This design was run with a modified .lib file in place of the original IHP SG13G2 PDK's. Gate delays, capacitances and power were changed (see the excerpt below), so these are not the results of the original IHP SG13G2. The PDK's .lef, .gds and wire RC files are unchanged.

==> src/rtl/arith_engine.sv <==
// arith_engine: add/sub/mul in one cycle, restoring divide over DATA_W
// cycles, with a valid/ready request side and a valid/ready result side.
module arith_engine #(
   parameter int DATA_W = 8
) (
   input  logic              i_clk,
   input  logic              i_reset,
   input  logic              i_valid,
   output logic              o_ready,
   input  logic [1:0]        i_op,
   input  logic [DATA_W-1:0] i_value_a,
   input  logic [DATA_W-1:0] i_value_b,
   output logic              o_valid,
   input  logic              i_ready,
   output logic [DATA_W-1:0] o_value_lo,
   output logic [DATA_W-1:0] o_value_hi,
   output logic              o_div_zero
);

   localparam int CW = (DATA_W > 1) ? $clog2(DATA_W) : 1;

   typedef enum logic [1:0] {
      IDLE,
      DIV,
      DONE
   } state_t;

   state_t state, state_nxt;

   logic [DATA_W-1:0]   div_b;
   logic [DATA_W-1:0]   quo;
   logic [DATA_W-1:0]   rem;
   logic [CW-1:0]       cnt;
   logic [DATA_W:0]     sum;
   logic [DATA_W:0]     dif;
   logic [2*DATA_W-1:0] prod;
   logic [DATA_W:0]     shft;
   logic [DATA_W:0]     trial;
   logic [DATA_W-1:0]   quo_nxt;
   logic [DATA_W-1:0]   rem_nxt;
   logic                accept;
   logic                last;
   logic                b_zero;

   // Ready is withheld while reset is held so nothing is accepted then
   assign o_ready = (state == IDLE) & ~i_reset;
   assign o_valid = (state == DONE);
   assign accept  = i_valid & o_ready;
   assign last    = (cnt == CW'(DATA_W - 1));
   assign b_zero  = (i_value_b == '0);

   // Single-cycle results and one restoring divide step
   always_comb begin
      sum   = {1'b0, i_value_a} + {1'b0, i_value_b};
      dif   = {1'b0, i_value_a} - {1'b0, i_value_b};
      prod  = {{DATA_W{1'b0}}, i_value_a} * {{DATA_W{1'b0}}, i_value_b};
      shft  = {rem, quo[DATA_W-1]};
      trial = shft - {1'b0, div_b};
      if (trial[DATA_W]) begin
         rem_nxt = shft[DATA_W-1:0];
         quo_nxt = {quo[DATA_W-2:0], 1'b0};
      end else begin
         rem_nxt = trial[DATA_W-1:0];
         quo_nxt = {quo[DATA_W-2:0], 1'b1};
      end
   end

   // State register
   always_ff @(posedge i_clk) begin
      if (i_reset) state <= IDLE;
      else         state <= state_nxt;
   end

   // Next-state logic
   always_comb begin
      state_nxt = state;
      unique case (state)
         IDLE: begin
            if (accept) begin
               if (i_op == 2'b11 && !b_zero) state_nxt = DIV;
               else                          state_nxt = DONE;
            end
         end
         DIV:  if (last) state_nxt = DONE;
         DONE: if (i_ready) state_nxt = IDLE;
         default: state_nxt = IDLE;
      endcase
   end

   // Result registers and divider iteration
   always_ff @(posedge i_clk) begin
      if (i_reset) begin
         o_value_lo <= '0;
         o_value_hi <= '0;
         o_div_zero <= 1'b0;
         div_b      <= '0;
         quo        <= '0;
         rem        <= '0;
         cnt        <= '0;
      end else if (accept) begin
         o_div_zero <= 1'b0;
         unique case (i_op)
            2'b00: begin
               o_value_lo <= sum[DATA_W-1:0];
               o_value_hi <= {{(DATA_W-1){1'b0}}, sum[DATA_W]};
            end
            2'b01: begin
               o_value_lo <= dif[DATA_W-1:0];
               o_value_hi <= {{(DATA_W-1){1'b0}}, dif[DATA_W]};
            end
            2'b10: begin
               o_value_lo <= prod[DATA_W-1:0];
               o_value_hi <= prod[2*DATA_W-1:DATA_W];
            end
            default: begin
               if (b_zero) begin
                  o_value_lo <= '1;
                  o_value_hi <= i_value_a;
                  o_div_zero <= 1'b1;
               end else begin
                  o_value_lo <= '0;
                  o_value_hi <= '0;
                  div_b      <= i_value_b;
                  quo        <= i_value_a;
                  rem        <= '0;
                  cnt        <= '0;
               end
            end
         endcase
      end else if (state == DIV) begin
         quo <= quo_nxt;
         rem <= rem_nxt;
         cnt <= cnt + CW'(1);
         if (last) begin
            o_value_lo <= quo_nxt;
            o_value_hi <= rem_nxt;
         end
      end
   end

endmodule

==> config.mk <==
export PLATFORM = ihp-sg13g2
export DESIGN_NAME = arith_engine
export DESIGN_NICKNAME = d
export VERILOG_FILES = /design/src/rtl/arith_engine.sv
export SDC_FILE = /design/constraint.sdc
export NUM_CORES = 1
export LEC_CHECK = 0
export ABC_CLOCK_PERIOD_IN_PS = 2070
export BUFFER_PORTS_ARGS = -buffer_cell sg13g2_buf_2
export CORE_ASPECT_RATIO = 0.75
export CORE_UTILIZATION = 57
export CTS_BUF_LIST = sg13g2_buf_2 sg13g2_buf_4 sg13g2_buf_8
export CTS_CLUSTER_SIZE = 6
export DETAILED_ROUTE_END_ITERATION = 8
export GPL_ROUTABILITY_DRIVEN = 0
export LIB_FILES = /design/modified/sg13g2_stdcell_typ_1p20V_25C.lib
export PLACE_DENSITY = 0.87
export SYNTH_ARGS = -nofsm -noshare
export SYNTH_HDL_FRONTEND = slang
export SYNTH_SLANG_ARGS = --single-unit
==> constraint.sdc <==
create_clock -name i_clk -period 2.07 [get_ports i_clk]
set_input_delay 0.414 -clock i_clk [delete_from_list [all_inputs] [get_ports i_clk]]
set_output_delay 0.414 -clock i_clk [all_outputs]
set_load 0.005 [all_outputs]
==> ihp-sg13g2_excerpts/config.mk <==
# Some lines of ihp-sg13g2/config.mk
# A value set with ?= is a default, which the design's own settings replace.
export DONT_USE_CELLS += \
sg13g2_lgcp_1 \
sg13g2_sighold \
sg13g2_slgcp_1 \
sg13g2_dfrbp_2
export IO_PLACER_V ?= Metal2
export IO_PLACER_H ?= Metal3
export CORE_MARGIN ?= 17.5
export PLACE_DENSITY ?= 0.65
export MIN_ROUTING_LAYER    ?= Metal2
export MAX_ROUTING_LAYER    ?= Metal5
==> ihp-sg13g2_excerpts/tech.lef <==
# Some lines of ihp-sg13g2/lef/sg13g2_tech.lef
LAYER Metal2
  TYPE ROUTING ;
  DIRECTION VERTICAL ;
  PITCH 0.48 ;
  WIDTH 0.20 ;
END Metal2
LAYER Metal3
  TYPE ROUTING ;
  DIRECTION HORIZONTAL ;
  PITCH 0.42 ;
  WIDTH 0.20 ;
END Metal3
LAYER Metal4
  TYPE ROUTING ;
  DIRECTION VERTICAL ;
  PITCH 0.48 ;
  WIDTH 0.20 ;
END Metal4
LAYER Metal5
  TYPE ROUTING ;
  DIRECTION HORIZONTAL ;
  PITCH 0.42 ;
  WIDTH 0.20 ;
END Metal5
# Some lines of ihp-sg13g2/lef/sg13g2_stdcell.lef
SITE CoreSite
  CLASS CORE ;
  SIZE 0.48 BY 3.78 ;
END CoreSite
==> ihp-sg13g2_excerpts/setRC.tcl <==
# Some lines of ihp-sg13g2/setRC.tcl
# kohm/um and pF/um, for estimates until the routed wires are extracted.
set_layer_rc -layer Metal2 -resistance 2.53519E-03 -capacitance 1.69121E-04
set_layer_rc -layer Metal3 -resistance 1.54329E-03 -capacitance 1.82832E-04
set_layer_rc -layer Metal4 -resistance 6.31424E-04 -capacitance 1.66454E-04
set_layer_rc -layer Metal5 -resistance 6.84051E-04 -capacitance 8.57431E-05
set_wire_rc -signal -resistance 2.07259E-03 -capacitance 1.73072E-04
set_wire_rc -clock -resistance 2.48603E-03 -capacitance 1.44812E-04
==> ihp-sg13g2_excerpts/modified/cells.lib <==
/* modified .lib (not the original values) */
/* An excerpt, not the whole library; the values are the modified ones that the flow read. It holds,
   for a selection of cell families, the type with the most instances after synthesis of the first
   run. It also covers part of the worst setup path after synthesis of the first run. Delay tables
   are given for some arcs of that path, cut to the rows and columns near its slews and loads. Of an
   arc's conditions, only those that set its delay on the path are kept. Further tables are
   examples, with their first few index points only. Other cells, attributes and tables are omitted.
   */
/* /design/modified/sg13g2_stdcell_typ_1p20V_25C.lib (modified) */
library (sg13g2_stdcell_typ_1p20V_25C) {
  delay_model : table_lookup;
  capacitive_load_unit (1,pf);
  leakage_power_unit : "1pW";
  time_unit : "1ns";
  voltage_unit : "1V";
  nom_voltage : 1.2;
  power_lut_template (POWER_7x7ds1) {
    variable_1 : input_transition_time;
    variable_2 : total_output_net_capacitance;
  }
  lu_table_template (TIMING_DELAY_7x7ds1) {
    variable_1 : input_net_transition;
    variable_2 : total_output_net_capacitance;
  }
  power_lut_template (passive_POWER_7x1ds1) {
    variable_1 : input_transition_time;
  }
  cell (sg13g2_a21oi_1) {
    area : 9.072;
    cell_leakage_power : 194.611;
    pin (Y) {
      direction : "output";
      function : "!((A1*A2)+B1)";
    }
    pin (A1) {
      direction : "input";
      capacitance : 0.00274267;
      rise_capacitance : 0.00271719;
      fall_capacitance : 0.00276815;
    }
    pin (A2) {
      direction : "input";
      capacitance : 0.00277504;
      rise_capacitance : 0.0028172;
      fall_capacitance : 0.00273288;
    }
    pin (B1) {
      direction : "input";
      capacitance : 0.00261924;
      rise_capacitance : 0.00268341;
      fall_capacitance : 0.00255509;
    }
  }
  cell (sg13g2_a221oi_1) {
    area : 14.5152;
    pin (Y) {
      direction : "output";
      function : "!((A1*A2)+(B1*B2)+C1)";
      timing () {
        related_pin : "A2";
        timing_sense : negative_unate;
        timing_type : combinational;
        when : "(A1 * B1 * !B2 * !C1)";
        cell_rise (TIMING_DELAY_7x7ds1) {
          index_1 ("0.0186, 0.0966, 0.174");
          index_2 ("0.001, 0.0234, 0.039");
          values ( \
            "0.073545, 0.197333, 0.282416", \
            "0.0923106, 0.216878, 0.302089", \
            "0.105059, 0.231398, 0.316744" \
          );
        }
      }
    }
    pin (A1) {
      direction : "input";
      capacitance : 0.00269956;
      rise_capacitance : 0.00267654;
      fall_capacitance : 0.00272258;
    }
    pin (A2) {
      direction : "input";
      capacitance : 0.00273225;
      rise_capacitance : 0.00277619;
      fall_capacitance : 0.00268831;
    }
    pin (B1) {
      direction : "input";
      capacitance : 0.00266132;
      rise_capacitance : 0.00265375;
      fall_capacitance : 0.00266889;
    }
    pin (B2) {
      direction : "input";
      capacitance : 0.00274874;
      rise_capacitance : 0.00280758;
      fall_capacitance : 0.00268991;
    }
    pin (C1) {
      direction : "input";
      capacitance : 0.00259887;
      rise_capacitance : 0.00266937;
      fall_capacitance : 0.00252837;
    }
  }
  cell (sg13g2_and2_1) {
    area : 9.072;
    cell_leakage_power : 313.751;
    pin (X) {
      direction : "output";
      function : "(A*B)";
    }
    pin (A) {
      direction : "input";
      capacitance : 0.00355958;
      rise_capacitance : 0.00356212;
      fall_capacitance : 0.00355704;
    }
    pin (B) {
      direction : "input";
      capacitance : 0.00355057;
      rise_capacitance : 0.0036253;
      fall_capacitance : 0.00347584;
    }
  }
  cell (sg13g2_and4_1) {
    area : 14.5152;
    pin (X) {
      direction : "output";
      function : "(A*B*C*D)";
      timing () {
        related_pin : "D";
        timing_sense : positive_unate;
        timing_type : combinational;
        cell_fall (TIMING_DELAY_7x7ds1) {
          index_1 ("0.0186, 0.0966");
          index_2 ("0.001, 0.0234");
          values ( \
            "0.0664514, 0.119038", \
            "0.101577, 0.154596" \
          );
        }
      }
    }
    pin (A) {
      direction : "input";
      capacitance : 0.00331768;
      rise_capacitance : 0.00329896;
      fall_capacitance : 0.0033364;
    }
    pin (B) {
      direction : "input";
      capacitance : 0.00349411;
      rise_capacitance : 0.00354236;
      fall_capacitance : 0.00344583;
    }
    pin (C) {
      direction : "input";
      capacitance : 0.00348767;
      rise_capacitance : 0.00354896;
      fall_capacitance : 0.00342637;
    }
    pin (D) {
      direction : "input";
      capacitance : 0.00349881;
      rise_capacitance : 0.00357332;
      fall_capacitance : 0.00342429;
    }
  }
  cell (sg13g2_buf_1) {
    area : 7.2576;
    cell_leakage_power : 241.594;
    pin (X) {
      direction : "output";
      function : "A";
    }
    pin (A) {
      direction : "input";
      capacitance : 0.00215022;
      rise_capacitance : 0.00217809;
      fall_capacitance : 0.00212235;
    }
  }
  cell (sg13g2_buf_4) {
    area : 14.5152;
    pin (X) {
      direction : "output";
      function : "A";
      timing () {
        related_pin : "A";
        timing_sense : positive_unate;
        timing_type : combinational;
        cell_rise (TIMING_DELAY_7x7ds1) {
          index_1 ("0.0186, 0.0966");
          index_2 ("0.001, 0.0936");
          values ( \
            "0.0396831, 0.0820243", \
            "0.0630347, 0.106038" \
          );
        }
      }
    }
    pin (A) {
      direction : "input";
      capacitance : 0.00351704;
      rise_capacitance : 0.00366624;
      fall_capacitance : 0.00336785;
    }
  }
  cell (sg13g2_dfrbpq_1) {
    area : 48.9888;
    cell_leakage_power : 1327.34;
    pin (Q) {
      direction : "output";
      function : "IQ";
      timing () {
        related_pin : "CLK";
        timing_sense : non_unate;
        timing_type : rising_edge;
        cell_rise (TIMING_DELAY_7x7ds1) {
          index_1 ("0.0186, 0.0966, 0.174");
          index_2 ("0.001, 0.0234, 0.039");
          values ( \
            "0.0922241, 0.130718, 0.156274", \
            "0.114391, 0.153224, 0.178849", \
            "0.129536, 0.168297, 0.193916" \
          );
        }
      }
    }
    pin (CLK) {
      direction : "input";
      capacitance : 0.00324053;
      rise_capacitance : 0.00347414;
      fall_capacitance : 0.00296797;
      internal_power () {
        rise_power (passive_POWER_7x1ds1) {
          index_1 ("0.0186, 0.0966");
          values ( \
            "0.0106049, 0.0102341" \
          );
        }
      }
    }
    pin (D) {
      direction : "input";
      capacitance : 0.00166096;
      rise_capacitance : 0.00164915;
      fall_capacitance : 0.00167277;
    }
    pin (RESET_B) {
      direction : "input";
      capacitance : 0.00595139;
      rise_capacitance : 0.00596301;
      fall_capacitance : 0.0059417;
    }
    ff (IQ,IQN) {
      clear : "RESET_B'";
      clocked_on : "CLK";
      next_state : "D";
    }
  }
  cell (sg13g2_inv_1) {
    area : 5.4432;
    cell_leakage_power : 154.988;
    pin (Y) {
      direction : "output";
      function : "!(A)";
      timing () {
        related_pin : "A";
        timing_sense : negative_unate;
        timing_type : combinational;
        cell_rise (TIMING_DELAY_7x7ds1) {
          index_1 ("0.0186, 0.0966");
          index_2 ("0.001, 0.0234, 0.039");
          values ( \
            "0.0111049, 0.0458443, 0.069194", \
            "0.02151, 0.0687847, 0.0930647" \
          );
        }
      }
    }
    pin (A) {
      direction : "input";
      capacitance : 0.00401443;
      rise_capacitance : 0.00408688;
      fall_capacitance : 0.00394199;
    }
  }
  cell (sg13g2_mux2_1) {
    area : 18.144;
    cell_leakage_power : 440.947;
    pin (X) {
      direction : "output";
      function : "(!S*A0)+(S*A1)";
      timing () {
        related_pin : "S";
        timing_sense : negative_unate;
        timing_type : combinational;
        when : "(A0 * !A1)";
        cell_fall (TIMING_DELAY_7x7ds1) {
          index_1 ("0.0966, 0.174, 0.3294");
          index_2 ("0.001, 0.0234");
          values ( \
            "0.163392, 0.226097", \
            "0.183603, 0.246195", \
            "0.212593, 0.275275" \
          );
        }
      }
    }
    pin (A0) {
      direction : "input";
      capacitance : 0.0025303;
      rise_capacitance : 0.00256894;
      fall_capacitance : 0.00249165;
    }
    pin (A1) {
      direction : "input";
      capacitance : 0.002625;
      rise_capacitance : 0.00266348;
      fall_capacitance : 0.00258651;
    }
    pin (S) {
      direction : "input";
      capacitance : 0.00459578;
      rise_capacitance : 0.0046379;
      fall_capacitance : 0.00455367;
    }
  }
  cell (sg13g2_nand2_1) {
    area : 7.2576;
    cell_leakage_power : 213.676;
    pin (Y) {
      direction : "output";
      function : "!(A*B)";
      timing () {
        related_pin : "B";
        timing_sense : negative_unate;
        timing_type : combinational;
        cell_fall (TIMING_DELAY_7x7ds1) {
          index_1 ("0.0186, 0.0966");
          index_2 ("0.001, 0.0234, 0.039");
          values ( \
            "0.0319054, 0.116639, 0.174592", \
            "0.0543219, 0.150205, 0.20887" \
          );
        }
      }
      internal_power () {
        related_pin : "B";
        rise_power (POWER_7x7ds1) {
          index_1 ("0.0186, 0.0966, 0.174");
          index_2 ("0.001, 0.0234, 0.039");
          values ( \
            "0.00216751, 0.00233145, 0.00230402", \
            "0.001998, 0.00218019, 0.00218596", \
            "0.00212727, 0.00211166, 0.0021529" \
          );
        }
      }
    }
    pin (A) {
      direction : "input";
      capacitance : 0.00285707;
      rise_capacitance : 0.00289836;
      fall_capacitance : 0.00281578;
    }
    pin (B) {
      direction : "input";
      capacitance : 0.00294834;
      rise_capacitance : 0.00306507;
      fall_capacitance : 0.0028316;
    }
  }
  cell (sg13g2_nor2_1) {
    area : 7.2576;
    cell_leakage_power : 177.456;
    pin (Y) {
      direction : "output";
      function : "!(A+B)";
    }
    pin (A) {
      direction : "input";
      capacitance : 0.00352719;
      rise_capacitance : 0.00349413;
      fall_capacitance : 0.00356025;
    }
    pin (B) {
      direction : "input";
      capacitance : 0.00338611;
      rise_capacitance : 0.00347161;
      fall_capacitance : 0.00330059;
    }
  }
  cell (sg13g2_nor4_2) {
    area : 21.7728;
    pin (Y) {
      direction : "output";
      function : "!(A+B+C+D)";
      timing () {
        related_pin : "B";
        timing_sense : negative_unate;
        timing_type : combinational;
        cell_rise (TIMING_DELAY_7x7ds1) {
          index_1 ("0.0186, 0.0966");
          index_2 ("0.001, 0.0468");
          values ( \
            "0.105338, 0.377397", \
            "0.130454, 0.403829" \
          );
        }
      }
    }
    pin (A) {
      direction : "input";
      capacitance : 0.0066803;
      rise_capacitance : 0.00660313;
      fall_capacitance : 0.00675746;
    }
    pin (B) {
      direction : "input";
      capacitance : 0.00663191;
      rise_capacitance : 0.00661178;
      fall_capacitance : 0.00665202;
    }
    pin (C) {
      direction : "input";
      capacitance : 0.00657959;
      rise_capacitance : 0.00661217;
      fall_capacitance : 0.00654701;
    }
    pin (D) {
      direction : "input";
      capacitance : 0.00641941;
      rise_capacitance : 0.00663367;
      fall_capacitance : 0.00620514;
    }
  }
  cell (sg13g2_o21ai_1) {
    area : 9.072;
    cell_leakage_power : 238.083;
    pin (Y) {
      direction : "output";
      function : "!((A1+A2)*B1)";
      timing () {
        related_pin : "A2";
        timing_sense : negative_unate;
        timing_type : combinational;
        cell_rise (TIMING_DELAY_7x7ds1) {
          index_1 ("0.0186, 0.0966");
          index_2 ("0.001, 0.0234");
          values ( \
            "0.0520506, 0.192564", \
            "0.0782287, 0.224273" \
          );
        }
      }
    }
    pin (A1) {
      direction : "input";
      capacitance : 0.00380985;
      rise_capacitance : 0.00391452;
      fall_capacitance : 0.00370518;
    }
    pin (A2) {
      direction : "input";
      capacitance : 0.00377488;
      rise_capacitance : 0.00398612;
      fall_capacitance : 0.00356364;
    }
    pin (B1) {
      direction : "input";
      capacitance : 0.00362688;
      rise_capacitance : 0.00372857;
      fall_capacitance : 0.00352519;
    }
  }
  cell (sg13g2_or2_1) {
    area : 9.072;
    cell_leakage_power : 265.407;
    pin (X) {
      direction : "output";
      function : "(A+B)";
      timing () {
        related_pin : "A";
        timing_sense : positive_unate;
        timing_type : combinational;
        cell_rise (TIMING_DELAY_7x7ds1) {
          index_1 ("0.0186, 0.0966, 0.174");
          index_2 ("0.001, 0.0234, 0.039");
          values ( \
            "0.0326927, 0.0709578, 0.0961489", \
            "0.0542476, 0.0928162, 0.118038", \
            "0.0681483, 0.107221, 0.132419" \
          );
        }
      }
    }
    pin (A) {
      direction : "input";
      capacitance : 0.00246875;
      rise_capacitance : 0.0024593;
      fall_capacitance : 0.00247819;
    }
    pin (B) {
      direction : "input";
      capacitance : 0.00229712;
      rise_capacitance : 0.00234896;
      fall_capacitance : 0.00224527;
    }
  }
  cell (sg13g2_tiehi) {
    area : 7.2576;
    cell_leakage_power : 115.552;
    pin (L_HI) {
      direction : "output";
      function : "1";
    }
  }
  cell (sg13g2_xnor2_1) {
    area : 14.5152;
    cell_leakage_power : 475.231;
    pin (Y) {
      direction : "output";
      function : "!(A^B)";
      timing () {
        related_pin : "B";
        timing_sense : non_unate;
        timing_type : combinational;
        cell_rise (TIMING_DELAY_7x7ds1) {
          index_1 ("0.0186, 0.0966, 0.174");
          index_2 ("0.001, 0.0234, 0.039");
          values ( \
            "0.0381834, 0.14597, 0.218889", \
            "0.0611057, 0.175141, 0.248294", \
            "0.0754816, 0.202903, 0.276841" \
          );
        }
      }
      internal_power () {
        related_pin : "B";
        rise_power (POWER_7x7ds1) {
          index_1 ("0.0186, 0.0966, 0.174");
          index_2 ("0.001, 0.0234, 0.039");
          values ( \
            "0.00652282, 0.00649571, 0.00634773", \
            "0.00624633, 0.0063756, 0.00634418", \
            "0.0062509, 0.00638703, 0.00634194" \
          );
        }
      }
    }
    pin (A) {
      direction : "input";
      capacitance : 0.00674615;
      rise_capacitance : 0.00678598;
      fall_capacitance : 0.00670632;
    }
    pin (B) {
      direction : "input";
      capacitance : 0.00610597;
      rise_capacitance : 0.00613153;
      fall_capacitance : 0.00608041;
    }
  }
}
(results with the modified .lib)
**The excerpt's cells in the synthesized netlist of the first run**

Cells by type:

| library cell | number | area of all instances (µm²) |
|---|---|---|
| nand2_1 | 158 | 1146.7 |
| nor2_1 | 98 | 711.2 |
| a21oi_1 | 96 | 870.9 |
| xnor2_1 | 78 | 1132.2 |
| o21ai_1 | 74 | 671.3 |
| buf_1 | 58 | 420.9 |
| dfrbpq_1 | 46 | 2253.5 |
| inv_1 | 26 | 141.5 |
| a221oi_1 | 23 | 333.8 |
| and2_1 | 17 | 154.2 |
| or2_1 | 16 | 145.2 |
| mux2_1 | 15 | 272.2 |
| and4_1 | 3 | 43.5 |
| buf_4 | 3 | 43.5 |
| nor4_2 | 2 | 43.5 |
| tiehi | 1 | 7.3 |
| types not in the excerpt (21) | 203 | 2327.2 |
| all cells | 917 | 10718.8 |

**Slew, load and delay along the worst setup path after synthesis of the first run**

No wires, ideal clock.

- Path kind: input -> register
- Arrival at the input port: 0.4140 ns

Arcs:

| library cell | timing arc | edges | input transition (ns) | output load (pF) | cell delay (ns) | arrival at the output (ns) |
|---|---|---|---|---|---|---|
| buf_2 | A->X | rise->rise | 0.0000 | 0.0208 | 0.0433 | 0.4573 |
| nand2_1 | B->Y | rise->fall | 0.0296 | 0.0067 | 0.0571 | 0.5144 |
| xnor2_1 | A->Y | fall->fall | 0.0459 | 0.0061 | 0.0855 | 0.5999 |
| xnor2_1 | B->Y | fall->rise | 0.0469 | 0.0202 | 0.1407 | 0.7406 |
| mux2_1 | S->X | rise->fall | 0.1586 | 0.0061 | 0.1939 | 0.9345 |
| and4_1 | D->X | fall->fall | 0.0420 | 0.0100 | 0.0981 | 1.0325 |
| nor4_2 | B->Y | fall->rise | 0.0392 | 0.0279 | 0.2722 | 1.3047 |
| nor2_1 | A->Y | rise->fall | 0.2891 | 0.0067 | 0.1099 | 1.4146 |
| nor3_2 | B->Y | fall->rise | 0.0774 | 0.0101 | 0.1233 | 1.5379 |
| nor4_2 | A->Y | rise->fall | 0.1044 | 0.0094 | 0.0760 | 1.6139 |
| a221oi_1 | A2->Y | fall->rise | 0.0503 | 0.0037 | 0.0959 | 1.7098 |
| buf_4 | A->X | rise->rise | 0.0719 | 0.0270 | 0.0677 | 1.7775 |
| nor4_1 | A->Y | rise->fall | 0.0256 | 0.0036 | 0.0386 | 1.8160 |
| o21ai_1 | A2->Y | fall->rise | 0.0400 | 0.0029 | 0.0711 | 1.8872 |
| nand4_1 | A->Y | rise->fall | 0.0608 | 0.0026 | 0.0767 | 1.9639 |
| nor2b_1 | B_N->Y | fall->fall | 0.0668 | 0.0017 | 0.0804 | 2.0443 |

- Data arrival time: 2.0443 ns
- Data required time: 1.9999 ns
- Path slack: -0.0444 ns

(results with the modified .lib)
==> metrics.txt, run 1 <==
Fill cells=930; CTS clock-pin slew for the worst setup and hold paths=0.02 ns; RSZ-0062 raised after global routing=yes; share of layout cells above drive strength 1=10.7%; die area=0.0297 mm^2; status=completed; fin util=70.4%; Post-Syn Instances=917; Leak=around 860 nW; diodes inserted=0; most used routing layer=Metal2; CTS Hold Buffers Added=0; CTS Buf Count=9; DRT Wirelength=~26000 um; Die X=193 um; most common cell after layout, fill and taps aside=buf_1; first-pass GRT wire length=roughly 40000 um; num ports=41; Fmax=0.483 GHz; Non-Filler Instances=between 1k and 1.5k; Placed Cells=roughly 1.1k; CTS root buf=buf_8; minimum clock period=2.07 ns; # setup viols final=0; fin nets=approximately 1.2k; row count=31; Crit Path Category=primary input to flip-flop; initial antenna violation count=0; Syn Std Cell Area=between 0.01 and 0.015 mm^2; Crit path top cell by count=mux2_1; DR vias=approximately 7k; drt pass-1 iters=5; synth-to-layout area growth=21.6%; CP Max Fanout=7; Fin Clk Skew=0.00289 ns; GR Util All Layers=about 11%; H-tree lvl count=3; peak supply drop=8680 uV; worst skew pair latency=~0.090 ns; Initial Utilization=57.9%; Hold Path Class=flip-flop to flip-flop; Distinct cells, synth=37; drt first-iter violations=560; GRT overflow=0; Worst path max stage delay=approximately 0.15 ns; CTS Buffer Depth=2; grt Metal3 use=18.8%; YS warnings=1; max-fanout violation count=0; fin crit share=100%; nature of the critical path endpoint=flip-flop; Area after DPL=about 0.012 mm^2; Well-Tap Cells=0; Core Area=around 0.019 mm^2; post-DR wirelength/cell=22.3 um; Max-Cap Viols=0; endpoints failing hold=0; clk sink count=46; Slew Limit Fails=0; Via density=6.13; vias in the first global route=a little under 7k; Cell Pwr Density=267 mW/mm^2; CP Cell Sequence=buf_16 > buf_16 > nand4_1 > o21ai_1 > buf_2 > xor2_1 > nand3_1 > and4_1 > nor4_2 > buf_4 > or2_1 > mux2_1 > nand4_1 > xnor2_1 > mux2_1 > mux2_1 > mux2_1 > nor2_2; IO buf count=40; synthesized flop and latch total=46; pin count of the biggest net entering global routing=9; syn avg cell area=about 12 um^2; DR DRC count=0; sequential share of the synthesized area=roughly a fifth; Chip Height=~150 um; max_slew headroom=about 86%; Metal4 global-route usage=0.281%; slowest CP cell=nand4_1; HPWL after DPL=19900 um; worst slew pin tran=roughly 0.36 ns; GR Layer Usage Metal2=between 20% and 30%; Final Cell Area=0.0130 mm^2; Final ANT Viol Nets=0; startpoint types=primary input; commonest cells after routing, fill and taps aside=buf_1 (179), nand2_1 (148), a21oi_1 (96), nor2_1 (90), xnor2_1 (78); Data required, critical path=2.09 ns; TritonCTS clock tree=built; ys flop type=dfrbpq_1; Worst Path Arrival=2.09 ns
[kinds of logic after synthesis]
group / count (synthesis) / synth area share [%]
compound gates: 229 / 21.5
xor+xnor: 117 / 15.8
buf+inv: 97 / 6.97
flops: 46 / 21.0
mux: 16 / 2.89
other cells: 1 / 0.0677
simple gates: 411 / 31.7
[routing by layer]
layer / vias to the layer above / routed length [um]
Metal3: 341 / 11600
Metal5: - / 41
Metal4: 9 / 1810
Metal1: 3593 / -
Metal2: 3181 / 12500
[critical path, delay by kind of cell]
family	cells	cell delay, ns
AO/OA/AOI/OAI	1	0.07
XOR/XNOR	2	0.23
buffers and inverters	4	0.21
multiplexers	4	0.46
AND/OR/NAND/NOR	7	0.70
[worst paths after layout]
kind	startpoint	endpoint	slack, ns	cells past startpoint
max reg2reg	div_b[1]$_SDFFE_PP0P_	rem[3]$_SDFFE_PP0P_	0.33	14
min reg2reg	rem[1]$_SDFFE_PP0P_	rem[1]$_SDFFE_PP0P_	0.19	2
min	rem[1]$_SDFFE_PP0P_	rem[1]$_SDFFE_PP0P_	0.19	2
max	i_value_a[0]	o_value_lo[7]$_SDFFE_PP0P_	0.0005	18
[registers in the layout, summed over array words and instances (netlist names)]
| register | cells |
|---|---|
| rem | 8 |
| state | 2 |
| cnt | 3 |
| o_div_zero | 1 |
| div_b | 8 |
| o_value_lo | 8 |
| quo | 8 |
| o_value_hi | 8 |
[cell type report]
| class | count | area (um^2) | area share [%] |
|---|---|---|---|
| multi-input cells | 773 | 7810 | 59.9 |
| repair buffers | 261 | 2260 | 17.3 |
| flip-flops and latches | 46 | 2250 | 17.3 |
| tie cells | 46 | 334 | 2.56 |
| clock buffers | 11 | 241 | 1.85 |
| inverters | 26 | 142 | 1.09 |
[power breakdown]
part           switching, mW  internal (mW)  total (mW)
logic                  0.989          0.689        1.68
registers             0.0206           1.21        1.23
clock network          0.242          0.339       0.582
[through the flow]
stage                     TNS, ns  setup WS, ns  total power [mW]  hold slack (ns)
after floorplan                 0       0.00123              2.27            0.167
after global placement    -0.0618       -0.0358              2.66            0.175
after detailed placement   -0.236        -0.105              2.70            0.177
after CTS                       0       0.00308              3.29            0.180
after global routing       -0.517        -0.133              3.69            0.194
final                           0      0.000490              3.49            0.186
[synth_stat cells, types with 16 or more instances]
library cell  instances  area [um^2]
nor2_1               98          711
nand3_1              19          172
nand4_1              18          196
a21o_1               17          216
inv_1                26          142
a221oi_1             23          334
nand2_1             158         1150
nor3_1               22          200
xnor2_1              78         1130
nand2b_1             17          154
dfrbpq_1             46         2250
and2_1               17          154
a21oi_1              96          871
or2_1                16          145
o21ai_1              74          671
xor2_1               39          566
buf_1                58          421
a22oi_1              18          195
nor2b_1              21          191
[repair_timing]
action                                  CTS  global route
hold endpoints to repair                  0             0
endpoints found under the setup margin    1             8
resized for setup                         0            47
pin swaps                                 1            32
setup buffers                             2            44
No activity file was read; power rests on OpenSTA's default activity.
==> run 2, diff against run 1 <==
--- a/config.mk
+++ b/config.mk
@@ -8,13 +8,13 @@
 export ABC_CLOCK_PERIOD_IN_PS = 2070
 export BUFFER_PORTS_ARGS = -buffer_cell sg13g2_buf_2
 export CORE_ASPECT_RATIO = 0.75
-export CORE_UTILIZATION = 57
+export CORE_UTILIZATION = 50
 export CTS_BUF_LIST = sg13g2_buf_2 sg13g2_buf_4 sg13g2_buf_8
 export CTS_CLUSTER_SIZE = 6
 export DETAILED_ROUTE_END_ITERATION = 8
 export GPL_ROUTABILITY_DRIVEN = 0
 export LIB_FILES = /design/modified/sg13g2_stdcell_typ_1p20V_25C.lib
-export PLACE_DENSITY = 0.87
+export PLACE_DENSITY = 0.78
 export SYNTH_ARGS = -nofsm -noshare
 export SYNTH_HDL_FRONTEND = slang
 export SYNTH_SLANG_ARGS = --single-unit
(results with the modified .lib)
==> metrics.txt, run 2 (synthesized netlist as in run 1, its figures left out) <==
status=completed; Max-Cap Viols=0; Final ANT Viol Nets=0; initial antenna violation count=0; Fin Clk Skew=0.00194 ns; Buf/Inv on CP=5; Area after DPL=0.0123 mm^2; worst slew pin tran=0.413 ns; pin count of the biggest net entering global routing=9; drt first-iter violations=305; Cell Pwr Density=269 mW/mm^2; Leak=1170 nW; worst skew pair latency=~0.09 ns; clk sink count=46; DR DRC count=0; TritonCTS clock tree=built; Top Family by Delay on Critical Path=simple AND/OR/NAND/NOR gates; num ports=41; most common cell after layout, fill and taps aside=buf_1; Placed Cells=between 1k and 1.5k; endpoints failing hold=0; Hold Path Class=flip-flop to flip-flop; CP Max Fanout=5; CP Cell Sequence=buf_2 > buf_2 > buf_1 > nand2_1 > o21ai_1 > xnor2_1 > xnor2_1 > nor2_1 > buf_1 > nor3_2 > buf_1 > nor2b_1 > nor2_1 > o21ai_1 > and2_2 > nor4_2 > o21ai_1 > nand4_1 > nor2b_1; GR Util All Layers=10.0%; Fmax=about 0.5 GHz; Core Area=roughly 0.021 mm^2; Seq. cell area=between 0.002 and 0.0025 mm^2; CTS Hold Buffers Added=0; DRT Wirelength=about 25000 um; die area=0.0330 mm^2; DR vias=6881; Well-Tap Cells=0; slowest CP cell=o21ai_1; GRT overflow=0; Data required, critical path=2.09 ns; diodes inserted=0; max-fanout violation count=0; CTS Buf Count=9; max_slew headroom=83.5%; Reg2Reg Setup Slack=0.41 ns; minimum clock period=2.00 ns; Slew Limit Fails=0; Worst Path Arrival=2.02 ns; area of the multi-input gates=a little under 0.008 mm^2; Non-Filler Instances=1166; Worst path max stage delay=roughly 0.18 ns; Crit Path Category=primary input to flip-flop; post-DR wirelength/cell=21.3 um; Via density=5.90; # setup viols final=0; Initial Utilization=51.0%; H-tree lvl count=3; vias in the first global route=6757; synth-to-layout area growth=20.8%; fin util=just over 60%; first-pass GRT wire length=39900 um; final total power=3.49 mW; nature of the critical path endpoint=flip-flop; CTS root buf=buf_8; Final TNS setup=0 ns; CTS Buffer Depth=2; IO buf count=40; Die X=204 um; drt pass-1 iters=5; RSZ-0062 raised after global routing=yes; HPWL after DPL=20100 um; fin nets=1188; row count=33; Final Cell Area=0.0130 mm^2; share of layout cells above drive strength 1=9.78%; Fill cells=1153; startpoint types=primary input; peak supply drop=11700 uV; Chip Height=162 um; commonest cells after routing, fill and taps aside=buf_1 (188), nand2_1 (152), a21oi_1 (96), nor2_1 (93), xnor2_1 (78); CTS clock-pin slew for the worst setup and hold paths=0.02 ns; fin crit share=96.7%
[run 2: cell types whose count changed in the layout (fill, tap and decap cells not counted), moves of 4 or more]
cell     change
buf_2        -4
buf_8        +6
nand2_1      +4
nand2_2      -4
buf_16       -4
buf_4        -4
buf_1        +9
[run 2: through the flow]
stage / hold slack [ns] / setup WS, ns
2_1_floorplan: 0.167 / 0.00123
3_3_place_gp: 0.174 / -0.00162
3_5_place_dp: 0.177 / -0.0596
4_1_cts: 0.179 / 0.0357
5_1_grt: 0.193 / -0.0486
6_report: 0.181 / 0.0673
[run 2: timing repair]
item | 4_1_cts | 5_1_grt
resized for setup | 0 | 31
setup endpoints to repair | 0 | 9
setup buffers | 0 | 35
[run 2: report_power, final]
part,switching [mW],internal [mW]
Sequential,0.0197,1.21
Combinational,0.977,0.709
Clock,0.238,0.339
Total,1.24,2.25
[run 2: cell type report]
| type | count | share of cell area [%] |
|---|---|---|
| Clock buffer | 11 | 1.86 |
| Inverter | 26 | 1.09 |
| Multi-Input combinational cell | 773 | 60.2 |
| Sequential cell | 46 | 17.4 |
| Tie cell | 46 | 2.58 |
| Timing Repair Buffer | 264 | 16.9 |
[run 2: tightest hold or removal path: stages (launching register included)]
cell and delay (ns):
dfrbpq_1 0.10, nand2_1 0.03, a21oi_1 0.03
[run 2: final timing paths]
kind,cells after the start,from,end
hold / removal,2,rem[2]$_SDFFE_PP0P_,rem[2]$_SDFFE_PP0P_
setup / recovery,19,i_value_a[3],o_value_hi[5]$_SDFFE_PP0P_
hold reg to reg,2,rem[2]$_SDFFE_PP0P_,rem[2]$_SDFFE_PP0P_
setup reg to reg,14,div_b[0]$_SDFFE_PP0P_,o_value_hi[5]$_SDFFE_PP0P_
[run 2: routing by layer]
metal,global-route usage (%),wire length [um],up-vias
Metal5,0,0,-
Metal4,0.0411,949,0
Metal3,17.1,11700,207
Metal2,23.5,12100,3083
Metal1,-,-,3591
